<file path="src/rtl/digits_to_score_if.sv">
// Handshake and data bundle between the game logic and the BCD-to-binary score converter.
// The master drives start and the seven BCD digits; the converter answers with busy/done/score/err.
interface digits_to_score_if;
    logic        start;
    logic [3:0]  d6;
    logic [3:0]  d5;
    logic [3:0]  d4;
    logic [3:0]  d3;
    logic [3:0]  d2;
    logic [3:0]  d1;
    logic [3:0]  d0;
    logic        busy;
    logic        done;
    logic [19:0] score;
    logic        err;

    modport master (
        output start, d6, d5, d4, d3, d2, d1, d0,
        input  busy, done, score, err
    );

    modport slave (
        input  start, d6, d5, d4, d3, d2, d1, d0,
        output busy, done, score, err
    );
endinterface

</file>
<file path="src/rtl/digits_to_score.sv">
// Iterative 7-digit BCD to 20-bit binary converter: one digit per clock, multiply-accumulate by 10,
// constant 8-clock latency from accept to a one-cycle done pulse.
module digits_to_score (
    input  logic             clk,
    input  logic             rst_n,
    digits_to_score_if.slave bus
);
    typedef enum logic [1:0] {IDLE, CONV, FIN} state_t;

    localparam logic [23:0] SCORE_MAX = 24'd1000000;

    state_t      state;
    logic [27:0] dig;
    logic [23:0] acc;
    logic [2:0]  cnt;
    logic        bad;
    logic        busy;
    logic        done;
    logic [19:0] score;
    logic        err;
    logic [3:0]  cur;
    logic        fin_err;

    // acc*10 + digit without a multiplier; 24 bits cannot overflow even with seven 4'hF digits.
    function automatic logic [23:0] mac10(input logic [23:0] a, input logic [3:0] d);
        mac10 = (a << 3) + (a << 1) + {20'd0, d};
    endfunction

    function automatic logic out_of_range(input logic [23:0] a);
        out_of_range = (a > SCORE_MAX);
    endfunction

    assign cur     = dig[27:24];
    assign fin_err = bad | out_of_range(acc);

    always_ff @(posedge clk or negedge rst_n) begin
        if (!rst_n) begin
            state <= IDLE;
            dig   <= '0;
            acc   <= '0;
            cnt   <= '0;
            bad   <= 1'b0;
            busy  <= 1'b0;
            done  <= 1'b0;
            score <= '0;
            err   <= 1'b0;
        end else begin
            case (state)
                IDLE: begin
                    done <= 1'b0;
                    if (bus.start) begin
                        dig   <= {bus.d6, bus.d5, bus.d4, bus.d3, bus.d2, bus.d1, bus.d0};
                        acc   <= '0;
                        cnt   <= '0;
                        bad   <= 1'b0;
                        busy  <= 1'b1;
                        state <= CONV;
                    end
                end
                CONV: begin
                    acc <= mac10(acc, cur);
                    bad <= bad | (cur > 4'd9);
                    dig <= {dig[23:0], 4'd0};
                    cnt <= cnt + 3'd1;
                    if (cnt == 3'd6) begin
                        state <= FIN;
                    end
                end
                FIN: begin
                    err   <= fin_err;
                    score <= fin_err ? 20'd0 : acc[19:0];
                    done  <= 1'b1;
                    busy  <= 1'b0;
                    state <= IDLE;
                end
                default: begin
                    busy  <= 1'b0;
                    done  <= 1'b0;
                    state <= IDLE;
                end
            endcase
        end
    end

    assign bus.busy  = busy;
    assign bus.done  = done;
    assign bus.score = score;
    assign bus.err   = err;
endmodule

</file>
<file path="src/flat_wrapper.sv">
// flat-port wrapper written by rule: the top's interface ports become plain ports
module digits_to_score_flat 
  (clk, rst_n, bus_start, bus_d6, bus_d5, bus_d4, bus_d3, bus_d2, bus_d1, bus_d0, bus_busy, bus_done, bus_score, bus_err);
  digits_to_score_if bus_i ();
  input  logic clk;
  input  logic rst_n;
  input wire logic [$bits(bus_i.start)-1:0] bus_start;
  input wire logic [$bits(bus_i.d6)-1:0] bus_d6;
  input wire logic [$bits(bus_i.d5)-1:0] bus_d5;
  input wire logic [$bits(bus_i.d4)-1:0] bus_d4;
  input wire logic [$bits(bus_i.d3)-1:0] bus_d3;
  input wire logic [$bits(bus_i.d2)-1:0] bus_d2;
  input wire logic [$bits(bus_i.d1)-1:0] bus_d1;
  input wire logic [$bits(bus_i.d0)-1:0] bus_d0;
  output wire logic [$bits(bus_i.busy)-1:0] bus_busy;
  output wire logic [$bits(bus_i.done)-1:0] bus_done;
  output wire logic [$bits(bus_i.score)-1:0] bus_score;
  output wire logic [$bits(bus_i.err)-1:0] bus_err;
  assign bus_i.start = bus_start;
  assign bus_i.d6 = bus_d6;
  assign bus_i.d5 = bus_d5;
  assign bus_i.d4 = bus_d4;
  assign bus_i.d3 = bus_d3;
  assign bus_i.d2 = bus_d2;
  assign bus_i.d1 = bus_d1;
  assign bus_i.d0 = bus_d0;
  assign bus_busy = bus_i.busy;
  assign bus_done = bus_i.done;
  assign bus_score = bus_i.score;
  assign bus_err = bus_i.err;
  digits_to_score u_core (.clk(clk), .rst_n(rst_n), .bus(bus_i));
endmodule
</file>
<file path="config.mk">
export PLATFORM = ihp-sg13g2
export DESIGN_NAME = digits_to_score_flat
export DESIGN_NICKNAME = d
export VERILOG_FILES = /design/src/rtl/digits_to_score_if.sv /design/src/rtl/digits_to_score.sv /design/src/flat_wrapper.sv
export SDC_FILE = /design/constraint.sdc
export NUM_CORES = 1
export LEC_CHECK = 0
export ABC_AREA = 0
export BUFFER_PORTS_ARGS = -buffer_cell sg13g2_buf_1
export CORE_AREA = 20 20 149 216
export CTS_BUF_LIST = sg13g2_buf_16
export CTS_CLUSTER_SIZE = 4
export DETAILED_ROUTE_END_ITERATION = 10
export DIE_AREA = 0 0 169 236
export RECOVER_POWER = 25
export SLEW_MARGIN = 25
export SYNTH_ARGS = -nofsm -noshare
export SYNTH_HDL_FRONTEND = slang
export SYNTH_SLANG_ARGS = --single-unit
</file>
<file path="constraint.sdc">
create_clock -name clk -period 2.6 [get_ports clk]
set_input_delay 0.26 -clock clk [delete_from_list [all_inputs] [get_ports clk]]
set_output_delay 0.26 -clock clk [all_outputs]
set_load 0.005 [all_outputs]
</file>
==> Word-level counts from Yosys, hierarchy flattened <==
Index checks and enable logic that the tools add are counted.
{ "word_totals": {"regBits": 81, "input_bits": 31, "out_inout_bits": 23, "word_cells": 42} }
{ "op_classes": {"n_addsub": 3, "n_lt_le_gt_ge": 2, "eq_ne": 5, "n_mux": 15, "n_bitwise": 3, "reduce_logical": 5} }
{ "ops": {"columns": ["op", "n"], "rows": [
  ["$pmux 28 s2", 1],
  ["$pmux 24 s2", 1],
  ["$mux 28", 1],
  ["$add 24x24->24", 1],
  ["$add 24x4->24", 1],
  ["$gt 24x20->1 const B", 1],
  ["$mux 24", 1],
  ["$mux 20", 1],
  ["$pmux 1 s2", 3],
  ["$pmux 3 s2", 1],
  ["$reduce_and 2->1", 3],
  ["$gt 4x4->1 const B", 1],
  ["$mux 2", 2],
  ["$pmux 2 s2", 1],
  ["$add 3x1->3 const B", 1],
  ["$eq 3x3->1 const B", 1],
  ["$mux 3", 1],
  ["$eq 2x1->1 const B", 1],
  ["$eq 2x2->1 const B", 1],
  ["$logic_not 2->1", 1],
  ["$mux 1", 2],
  ["$ne 2x1->1 const B", 1],
  ["$ne 2x2->1 const B", 1],
  ["$or 1x1->1", 2],
  ["other kinds (2)", 2]
]} }

==> Longest topological paths before layout <==
Gate-level depths: netlist of the first run.
{ "depth": {"depth_word": 3, "depth_mapped": 16, "mapped_depth_nobuf": 13} }

==> Worst setup path before layout of the first run <==
No wires, ideal clock.
{ "synth_timing": {"path_type": "register -> register", "startpoint": "reg u_core.acc[2]", "endpoint": "reg u_core.acc[22]", "t_arrival_ns": 1.890, "required_ns": 2.477, "path_slack_ns": 0.587, "stages_incl_launch_ff": 15, "cell_sequence": "dfrbpq_1 > buf_16 > xor2_1 > nor4_2 > a21oi_2 > nor4_2 > nor4_2 > a21oi_2 > nor4_2 > nor3_1 > nor4_2 > a21oi_2 > nor4_2 > xor2_1 > o21ai_1"} }
{ "synth_via": {"elab_chain_len": 3} }
{ "synth_rtl": {"columns": ["item", "line_no", "source"], "rows": [
  ["start: declaration", "digits_to_score.sv:14", "logic [23:0] acc;"],
  ["start signal: assignment", "digits_to_score.sv:61", "acc <= mac10(acc, cur);"],
  ["$add 24x24->24", "digits_to_score.sv:26", "mac10 = (a << 3) + (a << 1) + {20'd0, d};"],
  ["$add 24x4->24", "digits_to_score.sv:26", null],
  ["$pmux 24 s2", "digits_to_score.sv:48", "case (state)"]
]} }
Every way passes these cells.
A chain may end at the register's enable or synchronous reset.

==> Worst setup path after layout of the first run <==
{ "layout_timing": {"startpoint": "reg u_core.acc[4]", "endpoint": "reg u_core.acc[22]"} }
Same word-level chain as after synthesis.

==> results.txt, run 1 <==
The tools report the number of standard-cell rows in the floorplan as 51. After clock tree synthesis, the flow added hold-fix buffers numbering 0. After the first detailed-routing iteration, the DRC count stood at 473. Dividing the detail-routed wire length by the instance count gives 24.5 um. For this run, design rule violations remaining after detail routing come to 0. During placement, the flow inserted port buffers numbering 53. Measured against its own limit, the worst slew margin works out to 84.6%. The post-CTS clock slew at the launch and capture registers of the worst setup and hold paths is 0.03 ns, and the overflow left after global routing is 0. dfrbpq_1 takes more of the synthesized area than any other cell. The synthesized area per cell came out at 13.8 um^2. The flow ran to the end, but the final reports show violations. The run gives 797 as the post-synthesis instance total. Proportion of layout cells with a drive suffix above 1: 4.60%. STA classifies the critical path endpoint as a flip-flop. Summing the sequential cell areas from Yosys gives 36.2% of the chip area.

The most common flop cell mapped by yosys is dfrbpq_1. The number of antenna violations at the first check in global routing was 0. STA classifies the critical path startpoint as a flip-flop. The most used standard cell by instance count after synthesis is nand2_1. The clock passes through at most 2 buffers. Pin placement for this block handled 54 I/O pins.

The net count reported at finish is 932, and the minimum period implied by the final worst setup slack is 2.41 ns. Maximum fanout along the worst path: 8. The critical path class was flip-flop to flip-flop.

TritonCTS built the clock tree. The average vias per placed instance works out to 6.42. The total via count after detailed routing is 5,864.

Counting distinct cell types in the post-synthesis netlist gives 37. The worst path uses 92.7% of the clock period. In this run, synthesis produced a sequential element count of 81. The required time at the endpoint of the critical path is 2.68 ns, and the combined global-route utilization of all metal layers is 7.71%. The cell area that synthesis handed to floorplanning was 11,000 um^2.

The number of max-fanout violations in the final report came out at 1. The total wire length after detailed routing is 22,400 um. The worst hold path belongs to the class input pin to flip-flop. Summed over its instances, the top area cell type makes up 36.2% of the synthesized netlist area. Yosys attributes the largest share of cell area to dfrbpq_1 (36%), o21ai_1 (7.9%), nand2_1 (6.9%). The number of buffers added by the clock tree synthesis step is 17, and the number of filler cells placed in the layout is 1,561. The leakage power summed over all cells was 835 nW. The logs give 0 for the count of max-cap constraint violations and 5,647 for the number of global-route vias before repair. The first TritonRoute pass finished after 5 iterations.

The tools report the count of warnings emitted by yosys as 1. Across all hold checks on the routed design, the worst slack comes to 0.224 ns. Entering global routing, the biggest net connects 17 pins. Setup violations remaining at the end of the flow were counted as 0. In this run the vertical extent of the chip is 236 um. The half-perimeter wire length after placement is 17,300 um, and the areal power density over the cells is 631 nW/um^2.

For the number of failing hold endpoints at the final stage, the log shows 0. Clock tree synthesis selected as its root buffer the cell buf_16. The tools report the final number of max-transition violations as 0. The count of H-tree levels built during CTS was 4; the later-pin clock latency in the skew report was 0.23 ns. The placeable core area was 24,800 um^2. The area of the die was 39,900 um^2.

The clock arrives with 0.0317 ns of skew. At the end of routability-driven placement, the weighted congestion stood at 0.529. The final cell utilization of the core came out at 48.8%. Ranked by instance count, the synthesized netlist is headed by nand2_1 (104), o21ai_1 (96), dfrbpq_1 (81).

The smallest setup slack after layout came out at 0.190 ns. The tree built by TritonCTS fans out to 81 sinks. The tools report the number of tap cells added at floorplan as 0.

Before CTS, the worst setup slack after placement is 0.227 ns. At the worst endpoint, the arrival time is 2.49 ns. The area added between synthesis and finish came out at 10.4%.

At the pin with the least slew margin, the transition time is 0.387 ns. Counting every net in the synthesized netlist gives 828. The tools report the final antenna-violating net count as 0.

Static timing analysis puts the maximum clock frequency at 415 MHz. Global-route wire length before repair: 35,600 um. The effective utilization at floorplan is 44.2%. The checks that failed: max-fanout violations. Across the VDD grid, the largest voltage drop is 0.00709 V. The diode insertion count for antenna repair was 0; the floorplan die width was 169 um.
==> path summary, 6_finish.rpt <==
kind / slack (ns) / startpoint / cells after the start / end
min in group asynchronous: 0.36 / rst_n / 1 / u_core.bus.score[17]
worst min register to register: 0.28 / u_core.dig[18] / 2 / u_core.dig[18]
worst max-delay path: 0.19 / u_core.acc[4] / 14 / u_core.acc[22]
worst min-delay path: 0.22 / bus_d0[2] / 3 / u_core.dig[2]
max in group asynchronous: 1.70 / rst_n / 3 / u_core.acc[3]
worst max register to register: 0.19 / u_core.acc[4] / 14 / u_core.acc[22]
==> layout make-up <==
cell class	instances	area, um^2	share of cell area (%)
clock inverter	15	81.6	0.675
multi-input combinational	588	5820	48.1
sequential	81	3970	32.8
clock buffer	17	771	6.37
inverter	54	299	2.47
timing repair buffer	159	1160	9.57
==> per-layer routing <==
layer | GRT usage [%] | wire length (um) | up-vias
Metal5 | 0 | 5 | -
Metal4 | 0.220 | 1250 | 2
Metal3 | 10.7 | 9040 | 199
Metal2 | 21.3 | 12100 | 2651
Metal1 | - | - | 3012
==> worst max-delay path, stage by stage (launching register included) <==
cell and delay (ns):
dfrbpq_1 0.24, buf_1 0.18, nand2_1 0.15, and2_1 0.13, nand4_1 0.06, a221oi_1 0.13
nor4_2 0.28, a21oi_2 0.13, nor4_2 0.21, nor3_1 0.10, nor4_2 0.24, a21oi_2 0.07
nor4_2 0.17, xor2_1 0.14, o21ai_1 0.06
==> power breakdown <==
group          internal, mW  switching, mW
Combinational          1.46           2.13
Clock                 0.960          0.447
Sequential             2.36          0.280
Total                  4.77           2.86
==> flip-flops by register name, indices dropped and copies added, names as in the netlist <==
register          count
u_core.dig           28
u_core.acc           24
u_core.bus.score     20
u_core.cnt            3
u_core.state          2
u_core.bad            1
u_core.bus.busy       1
u_core.bus.done       1
u_core.bus.err        1
==> repair_timing <==
item / CTS / global route
setup buffers: 0 / 2
setup endpoints to repair: 0 / 2
resized for setup: 0 / 4
==> kinds of logic (layout without fill, tap and decap cells) <==
group	after synthesis	count (layout)	share of synthesized area (%)
buf+inv	128	245	10.8
compound gates	238	238	22.2
simple gates	291	291	22.9
mux	1	1	0.166
xor+xnor	58	58	7.68
flops	81	81	36.2
==> cell usage in the layout (no fill, tap or decap) <==
cell type,count
buf_1,157
dfrbpq_2,2
buf_16,17
inv_2,3
o21ai_1,96
and4_1,1
nor3_2,1
nor4_1,2
nor3_1,24
or3_2,1
nand2b_1,12
inv_1,66
nor2b_1,11
a22oi_1,69
xnor2_1,40
dfrbpq_1,79
and2_1,14
a21oi_2,5
buf_2,2
a21oi_1,39
or2_1,12
or2_2,2
nand3b_1,3
a21o_1,17
nand2_2,1
mux2_1,1
xor2_1,18
nand2_1,104
or4_1,3
nor2_1,59
a221oi_1,12
nor2b_2,1
or3_1,4
nand3_1,23
nor4_2,7
nand4_1,4
and3_1,2
==> per-stage QoR <==
stage	power [mW]	area, um^2	instances	setup TNS (ns)
floorplan	5.56	11000	797	0
global placement	6.16	11200	880	0
detailed placement	6.18	11200	880	0
CTS	7.63	12100	912	0
global route	8.15	12100	914	-0.00294
finish	7.63	12100	914	0
Note: power is estimated with default switching activity, not from simulation.
==> inputs of run 2 (changes only) <==
ABC_AREA = 1   (was 0)
CORE_AREA = 20 20 133 191   (was 20 20 149 216)
DIE_AREA = 0 0 153 211   (was 0 0 169 236)
==> run 2 against run 1 <==
Against the previous run:
- the run still ends with max-fanout violations unresolved
- area after synthesis shrank 24%
- clock-buffer cell count is the same
- flip-flop and latch count is the same
- critical path depth grew 11
- sequential share of layout area grew 8.6 points
- first-iteration DRC count shrank 67%
- core utilization grew 2.2 points
- global-route usage shrank 0.93 points
- critical path type unchanged
==> results.txt, run 2 <==
For the number of antenna violations at the first check in global routing, the log shows 0. Setup repair after global routing left no endpoint under its margin. After detailed routing, the number of vias per cell comes to 5.84. The register containing the most flip-flops in the final layout is u_core.dig. The tree built by TritonCTS fans out to 81 sinks.

The register with the most flip-flops in the layout has 28 of them. The number of antenna diodes in the final layout is 0. In this run the standard cell core region covers 18,800 um^2.

The number of different library cells used by synthesis comes to 29. The final cell utilization of the core is 51.0%. The final worst-path cycle share is 81.3%.

The tools report the final weighted congestion in routability-driven placement as 0.535. The proportion of layout cells with a drive suffix above 1 was 7.68%. The wire length per cell after detailed routing was 23.0 um. Sorting the synthesized cells by area gives the leading types as dfrbpq_1 (48%), nor2_1 (7.8%), o21ai_1 (7.4%). For this design, the slowest cell found on the critical path is dfrbpq_1. Gates resized during post-CTS repair numbered 0.

The checks that failed: max-fanout violations. The number of max-fanout violations in the final report is 1, and the y dimension of the die is 211 um. Area added between synthesis and finish: 14.9%. The synthesized design spends more area on one cell type than any other, namely dfrbpq_1.

The family with the most delay on the worst path is simple AND/OR/NAND/NOR gates. TritonCTS built the clock tree. The flow ran to the end, but the final reports show violations.

The synthesized area per cell was 14.3 um^2. The effective utilization at floorplan came out at 44.4%. The mapped netlist covers 8330 um^2. The count of warnings emitted by yosys was 1. The largest registers in the layout are u_core.dig x28, u_core.acc x24, u_core.bus.score x20.

The final number of max-transition violations is 0, and the iteration-0 DRC count of the detailed router is 156. Along the worst path, the maximum fanout reaches 6. In this run the tightest slew margin relative to its limit is 83.3%. Counting along the longest clock path gives a buffer depth of 2. For this run, the post-layout net count is 695.

CTS placed an instance of buf_16 at the clock tree root. Setup violations remaining at the end of the flow were counted as 0. In the synthesized netlist the dominant register cell turns out to be dfrbpq_1.

Counting every net in the synthesized netlist gives 613. Port buffering added 53 buffers. The overflow left after global routing is 0, and the maximum clock frequency is 473 MHz. The logs give 4 for the count of H-tree levels built during CTS and 2.70 ns for the required time at the endpoint of the critical path. Across all hold checks on the routed design, the worst slack comes to 0.206 ns. The sequential element share of the synthesized area came out at 47.6%.

Once the clock tree was built, the setup fixing pass inserted 0 buffers. The pre-antenna-repair detailed-routing pass consisted of 4 iterations. During tapcell insertion the tool placed 0 well taps. By count the netlist is led by nor2_1 (89), dfrbpq_1 (81), nand2_1 (75). Most used standard cell by instance count after synthesis: nor2_1.

Entering global routing, the biggest net connects 17 pins. Leaving out fill and tap cells, the most frequent cell in the layout is nor2_1. The number of global-route vias before repair is 3,999. For the pin with the worst max-slew slack, the measured transition is 0.419 ns. The min-delay analysis places its worst path in the category input pin to flip-flop. The logs give 582 for the post-synthesis instance total and 6.78% for the combined global-route utilization of all metal layers. The minimum period implied by the final worst setup slack is 2.11 ns. The worst setup path is launched from a flip-flop.

On the final layout, the worst clock skew is 0.0104 ns. Max-cap violations in this run came to 0. The count of nets left with antenna violations once routing finished came out at 0. For the later-pin clock latency in the skew report, the log shows 0.22 ns.

The half-perimeter wire length after placement is 12,300 um, and the flip-flop and latch count after synthesis is 81. For this run, design rule violations remaining after detail routing come to 0. In this run, CTS created clock tree buffers numbering 17. The run gives 44 as the number of standard-cell rows in the floorplan.

The post-CTS clock slew at the launch and capture registers of the worst setup and hold paths was 0.02 ns. Critical path class: flip-flop to flip-flop. The area share of the largest cell type after synthesis works out to 47.6%.

The worst setup path is captured at a flip-flop. The number of failing hold endpoints at the final stage came out at 0. The floorplan die width works out to 153 um. The summed negative setup slack over all endpoints is 0 ns, and the number of filler cells placed in the layout is 1,117.

In this design, the critical path's most frequently occurring cell is nand2_2. After clock tree synthesis, the flow added hold-fix buffers numbering 0. Critical path's largest stage delay: 0.30 ns. In the layout the commonest cells are nor2_1 (89), buf_1 (85), inv_1 (83). The floorplan step defined a die boundary enclosing 32,300 um^2. The final route contains 3,951 vias. During I/O placement, the number of pins put on the boundary was 54. The first global-routing pass estimated 25,100 um of wire.

The total wire length after detailed routing is 15,500 um. Data arrives at the worst endpoint at 2.21 ns. Together, buffers and inverters on the worst path number 0.
==> run 2: logic make-up (layout without fill, tap and decap cells) <==
logic type	after synthesis	in the layout	synth area share, %
and+or+nand+nor	258	258	25.4
AOI/OAI and AO/OA	110	110	12.6
buffers and inverters	95	190	7.77
DFF	81	81	47.6
xor gates and xnor gates	38	38	6.62
==> run 2: path summary, 6_finish.rpt <==
path	startpoint	end	slack (ns)	depth (start not counted)
setup / recovery	u_core.acc[2]	u_core.acc[22]	0.49	25
hold / removal	bus_d0[1]	u_core.dig[1]	0.21	3
setup reg to reg	u_core.acc[2]	u_core.acc[22]	0.49	25
hold reg to reg	u_core.bus.score[8]	u_core.bus.score[8]	0.28	2
max in group asynchronous	rst_n	u_core.acc[3]	1.47	4
min in group asynchronous	rst_n	u_core.acc[14]	0.37	1
==> run 2: layout make-up <==
type | count | area, um^2 | share of cell area (%)
clock inverter | 15 | 81.6 | 0.853
clock buffer | 17 | 771 | 8.05
sequential | 81 | 3970 | 41.4
inverter | 71 | 396 | 4.13
timing repair buffer | 87 | 640 | 6.69
multi-input combinational | 406 | 3720 | 38.8
==> run 2: stage by stage <==
stage	area, um^2	std cells	worst slack [ns]
finish	9570	677	0.486
global route	9570	677	0.284
global placement	8720	645	0.597
floorplan	8330	582	0.749
detailed placement	8720	645	0.518
CTS	9580	677	0.492
==> run 2: worst register-to-register path: cells and delay by family (launching register included) <==
| family | cells | stage delay (ns) |
|---|---|---|
| flops | 1 | 0.30 |
| simple gates | 25 | 1.71 |
==> run 2: metal layers <==
metal	routed length (um)	global-route usage [%]	part of all wire (%)	vias to the layer above
Metal4	359	0.0563	2.3	0
Metal3	6400	9.88	41	75
Metal1	-	-	-	2116
Metal2	8790	18.2	57	1760
Metal5	0	0	0	-
Power of run 2 is not shown: default switching activity piles up to over one toggle a cycle in this logic, so the estimate is an artifact.
==> inputs of run 3 (changes only) <==
ABC_AREA = 0   (was 1)
CORE_AREA = 20 20 149 216   (was 20 20 133 191)
DIE_AREA = 0 0 169 236   (was 0 0 153 211)
clock period = 2 ns   (was 2.6 ns; I/O delays follow)
==> run 3 against run 2 <==
Against the previous run:
- the flow finishes with violations (max-fanout violations, negative setup slack)
- global-route usage grew 1.5 points
- flip-flop and latch count is the same
- worst hold slack lost 0.046 ns
- via count grew 62%
- clock-buffer cell count is the same
- wire length grew 55%
- die area grew 24%
- critical path depth shrank 10
- final cell count grew 55%
- non-clock buffer count grew 207
==> results.txt, run 3 (synthesis results as in run 1) <==
Of the total power, the clock network draws 16.7%. The worst hold path belongs to the class input pin to flip-flop. The tools report the startpoint type of the worst setup path as a flip-flop.

In this run the critical register-to-register path is captured at u_core.acc[23]. CTS saw 81 sinks. For this run, design rule violations remaining after detail routing come to 0.

Routability-driven placement finished with a final weighted congestion of 0.531. The root buffer selected by CTS was buf_16. The first TritonRoute pass finished after 5 iterations. The Metal2 wire length was 13,200 um; the final antenna-violating net count was 0. For this run, the top clock speed supported by timing is 463 MHz.

The later-pin clock latency in the skew report was 0.22 ns. Counting along the longest clock path gives a buffer depth of 2. The startpoint identified for the worst hold timing path is bus_d0[3].

Switching portion of total power: 36.7%. The arrival time at the worst endpoint was 2.25 ns; the count of placed standard cells including taps was 1,001. Walking the worst path, the cells encountered are buf_1, nand3_1, o21ai_1, a21oi_2, or3_2, nand3_1, a221oi_1, o21ai_1, buf_1, nand3_1, a221oi_1, nor2_2, a221oi_1, o21ai_1, nand3_1. The H-tree was split into 4 levels. The worst slew margin relative to its limit came out at 83.5%. The most frequent standard cell in the layout excluding fill and tap cells is buf_1.

For hold timing, the worst endpoint is u_core.dig[3]. Data on the critical path is required at its endpoint by 2.09 ns. Setup violations remaining at the end of the flow were counted as 5. In this run the worst path has a maximum fanout of 7.

In this run the top signal layer used is Metal5. The flip-flop count of the largest register, all copies and words added was 28. IR analysis of the VDD net gives a maximum drop of 0.00986 V. From left edge to right edge, the die measures 169 um. The run gives 10.9 mW as the total power. On the worst path, the slowest cell contributes a delay of 0.22 ns.

For this block, the initial DRC count from the detailed router was 346. After global routing the overflow that remains totals 0. The run gives 0 as the final number of max-transition violations. In the final design database the tool counted 1,067 nets. TritonCTS created 17 clock buffers. After legalization and detailed placement, the total HPWL measured 18,700 um. Cell occurring most often along the worst timing path: nand3_1. The run gives 31.6% as the sequential share of power. Global routing used 8.32% of the available tracks across all layers.

The switching power summed over all nets is 4.01 mW, and the wire length per cell after detailed routing is 22.9 um. The diode insertion count for antenna repair came out at 0. The portion of total power attributed to combinational logic came out at 51.7%. The top-level I/O count was 54; the total via count after detailed routing was 6,401.

For the smallest setup slack after layout, the log shows -0.160 ns. TritonCTS built the clock tree. The number of antenna violations at the first check in global routing was 0.

For the number of failing hold endpoints at the final stage, the log shows 0. The checks that failed: max-fanout violations, negative setup slack. The analysis attributes to cell leakage a power of 767 nW.

Setup repair after global routing could not meet its margin everywhere. The total wire length after detailed routing is 24,100 um. The standard cell with the maximum stage delay on the critical path is dfrbpq_2. The critical path class is flip-flop to flip-flop. The tools report the number of filler cells placed in the layout as 1,522. The register-to-register path setup slack came out at -0.16 ns. For this configuration, the core starts out at a cell density of 44.2%. The pin count of the biggest net entering global routing is 17. The number of tap cells added at floorplan was 0; the number of stages on the worst hold path was 3. Subtracting the final worst setup slack from the clock period gives 2.16 ns. The number of global-route vias before repair is 6,070. The global-route wire length before repair is 38,300 um. Max-cap violations in this run came to 0.

The top cell types in the final layout, fill and taps aside, are buf_1 (259), nand2_1 (101), o21ai_1 (96). Worst-case reg-to-reg path depth: 15. Excluding fillers, the count of instances in the completed layout stands at 1,049.

In the detailed route, the total length drawn on Metal4 is 1550 um. After clock tree synthesis, the clock-pin slew on the worst setup and hold paths is 0.03 ns. The final worst-path cycle share is 108%. The run gives 6.90 mW as the design internal power.

Register containing the most flip-flops in the final layout: u_core.dig. Compared with the post-synthesis result, the final layout area differs by 22.4%. The startpoint identified for the worst register-to-register timing path is u_core.acc[1]. The number of max-fanout violations in the final report is 1.

The areal power density over the cells works out to 813 nW/um^2. The critical path capture point type was a flip-flop. The largest registers in the layout are u_core.dig x28, u_core.acc x24, u_core.bus.score x20. Number of standard-cell rows in the floorplan: 51.

The die covers 39,900 um^2. Dividing the detail-routed via count by the number of cells gives 6.10. Across the routed clock network, the largest skew measured is 0.00814 ns. Final cell utilization of the core: 54.1%. The proportion of layout cells with a drive suffix above 1 is 9.91%, and the summed negative setup slack over all endpoints is -0.385 ns. The placeable core area was 24,800 um^2. The y dimension of the die came out at 236 um. The pin slew with the least headroom to its limit came out at 0.414 ns.

The flow ran to the end, but the final reports show violations. Count of port buffers added during placement: 53. The routed length on Metal3 is 9340 um.
## run 3: cell types whose count changed in the layout (fill, tap and decap cells not counted), moves of 10 or more
cell and change:
buf_1 +174, a22oi_1 +68, nor2_1 -39, o21ai_1 +28
nand2_1 +26, buf_2 +22, nand2_2 -22, inv_1 -17
xnor2_1 +17, a21o_1 +13, or2_1 +12, a21oi_2 +10
## run 3: power by group through the flow
| stage | combinational, mW | sequential [mW] | clock [mW] |
|---|---|---|---|
| 6_report | 5.64 | 3.44 | 1.83 |
| 5_1_grt | 6.27 | 3.50 | 1.92 |
| 4_1_cts | 5.54 | 3.44 | 1.86 |
| 3_5_place_dp | 5.32 | 3.43 | 0 |
| 3_3_place_gp | 5.29 | 3.42 | 0 |
| 2_1_floorplan | 4.01 | 3.23 | 0 |
## run 3: what timing repair did
action / in CTS / in global routing
setup buffers: 14 / 3
resized for setup: 30 / 15
hold buffers: 0 / 0
pin swaps: 35 / 11
setup endpoints to repair: 6 / 19
## run 3: how the worst max path moves through the flow
stage,slack (ns),cells after the start,end,start
floorplan,0.02,15,u_core.acc[22],u_core.acc[2]
global route,-0.34,15,u_core.acc[22],u_core.acc[4]
CTS,-0.13,15,u_core.acc[23],u_core.acc[3]
detailed placement,-0.23,16,u_core.acc[23],u_core.acc[3]
finish,-0.16,15,u_core.acc[23],u_core.acc[1]
global placement,-0.17,16,u_core.acc[23],u_core.acc[3]
## run 3: per-stage QoR
stage	area, um^2	hold WS, ns	setup slack [ns]
finish	13400	0.161	-0.160
global route	13400	0.146	-0.337
CTS	13300	0.134	-0.128
detailed placement	12300	0.277	-0.225
global placement	12300	0.273	-0.168
floorplan	11000	0.263	0.0194
## run 3: layout make-up
type / count / area, um^2 / share of cell area, %
inverters: 54 / 299 / 2.23
clock buffers: 17 / 771 / 5.75
flip-flops and latches: 81 / 3980 / 29.7
clock inverters: 15 / 81.6 / 0.608
repair buffers: 294 / 2370 / 17.6
multi-input cells: 588 / 5920 / 44.1
## run 3: critical path, delay by kind of cell (launching register included)
kind            cells  cell delay, ns
compound gates      7            1.04
simple gates        6            0.58
flops               1            0.22
buf+inv             2            0.21
## run 3: metal layers
metal	vias up	GRT usage (%)
Metal4	2	0.358
Metal3	227	11.1
Metal2	2879	23.5
Metal1	3293	-
Metal5	-	0
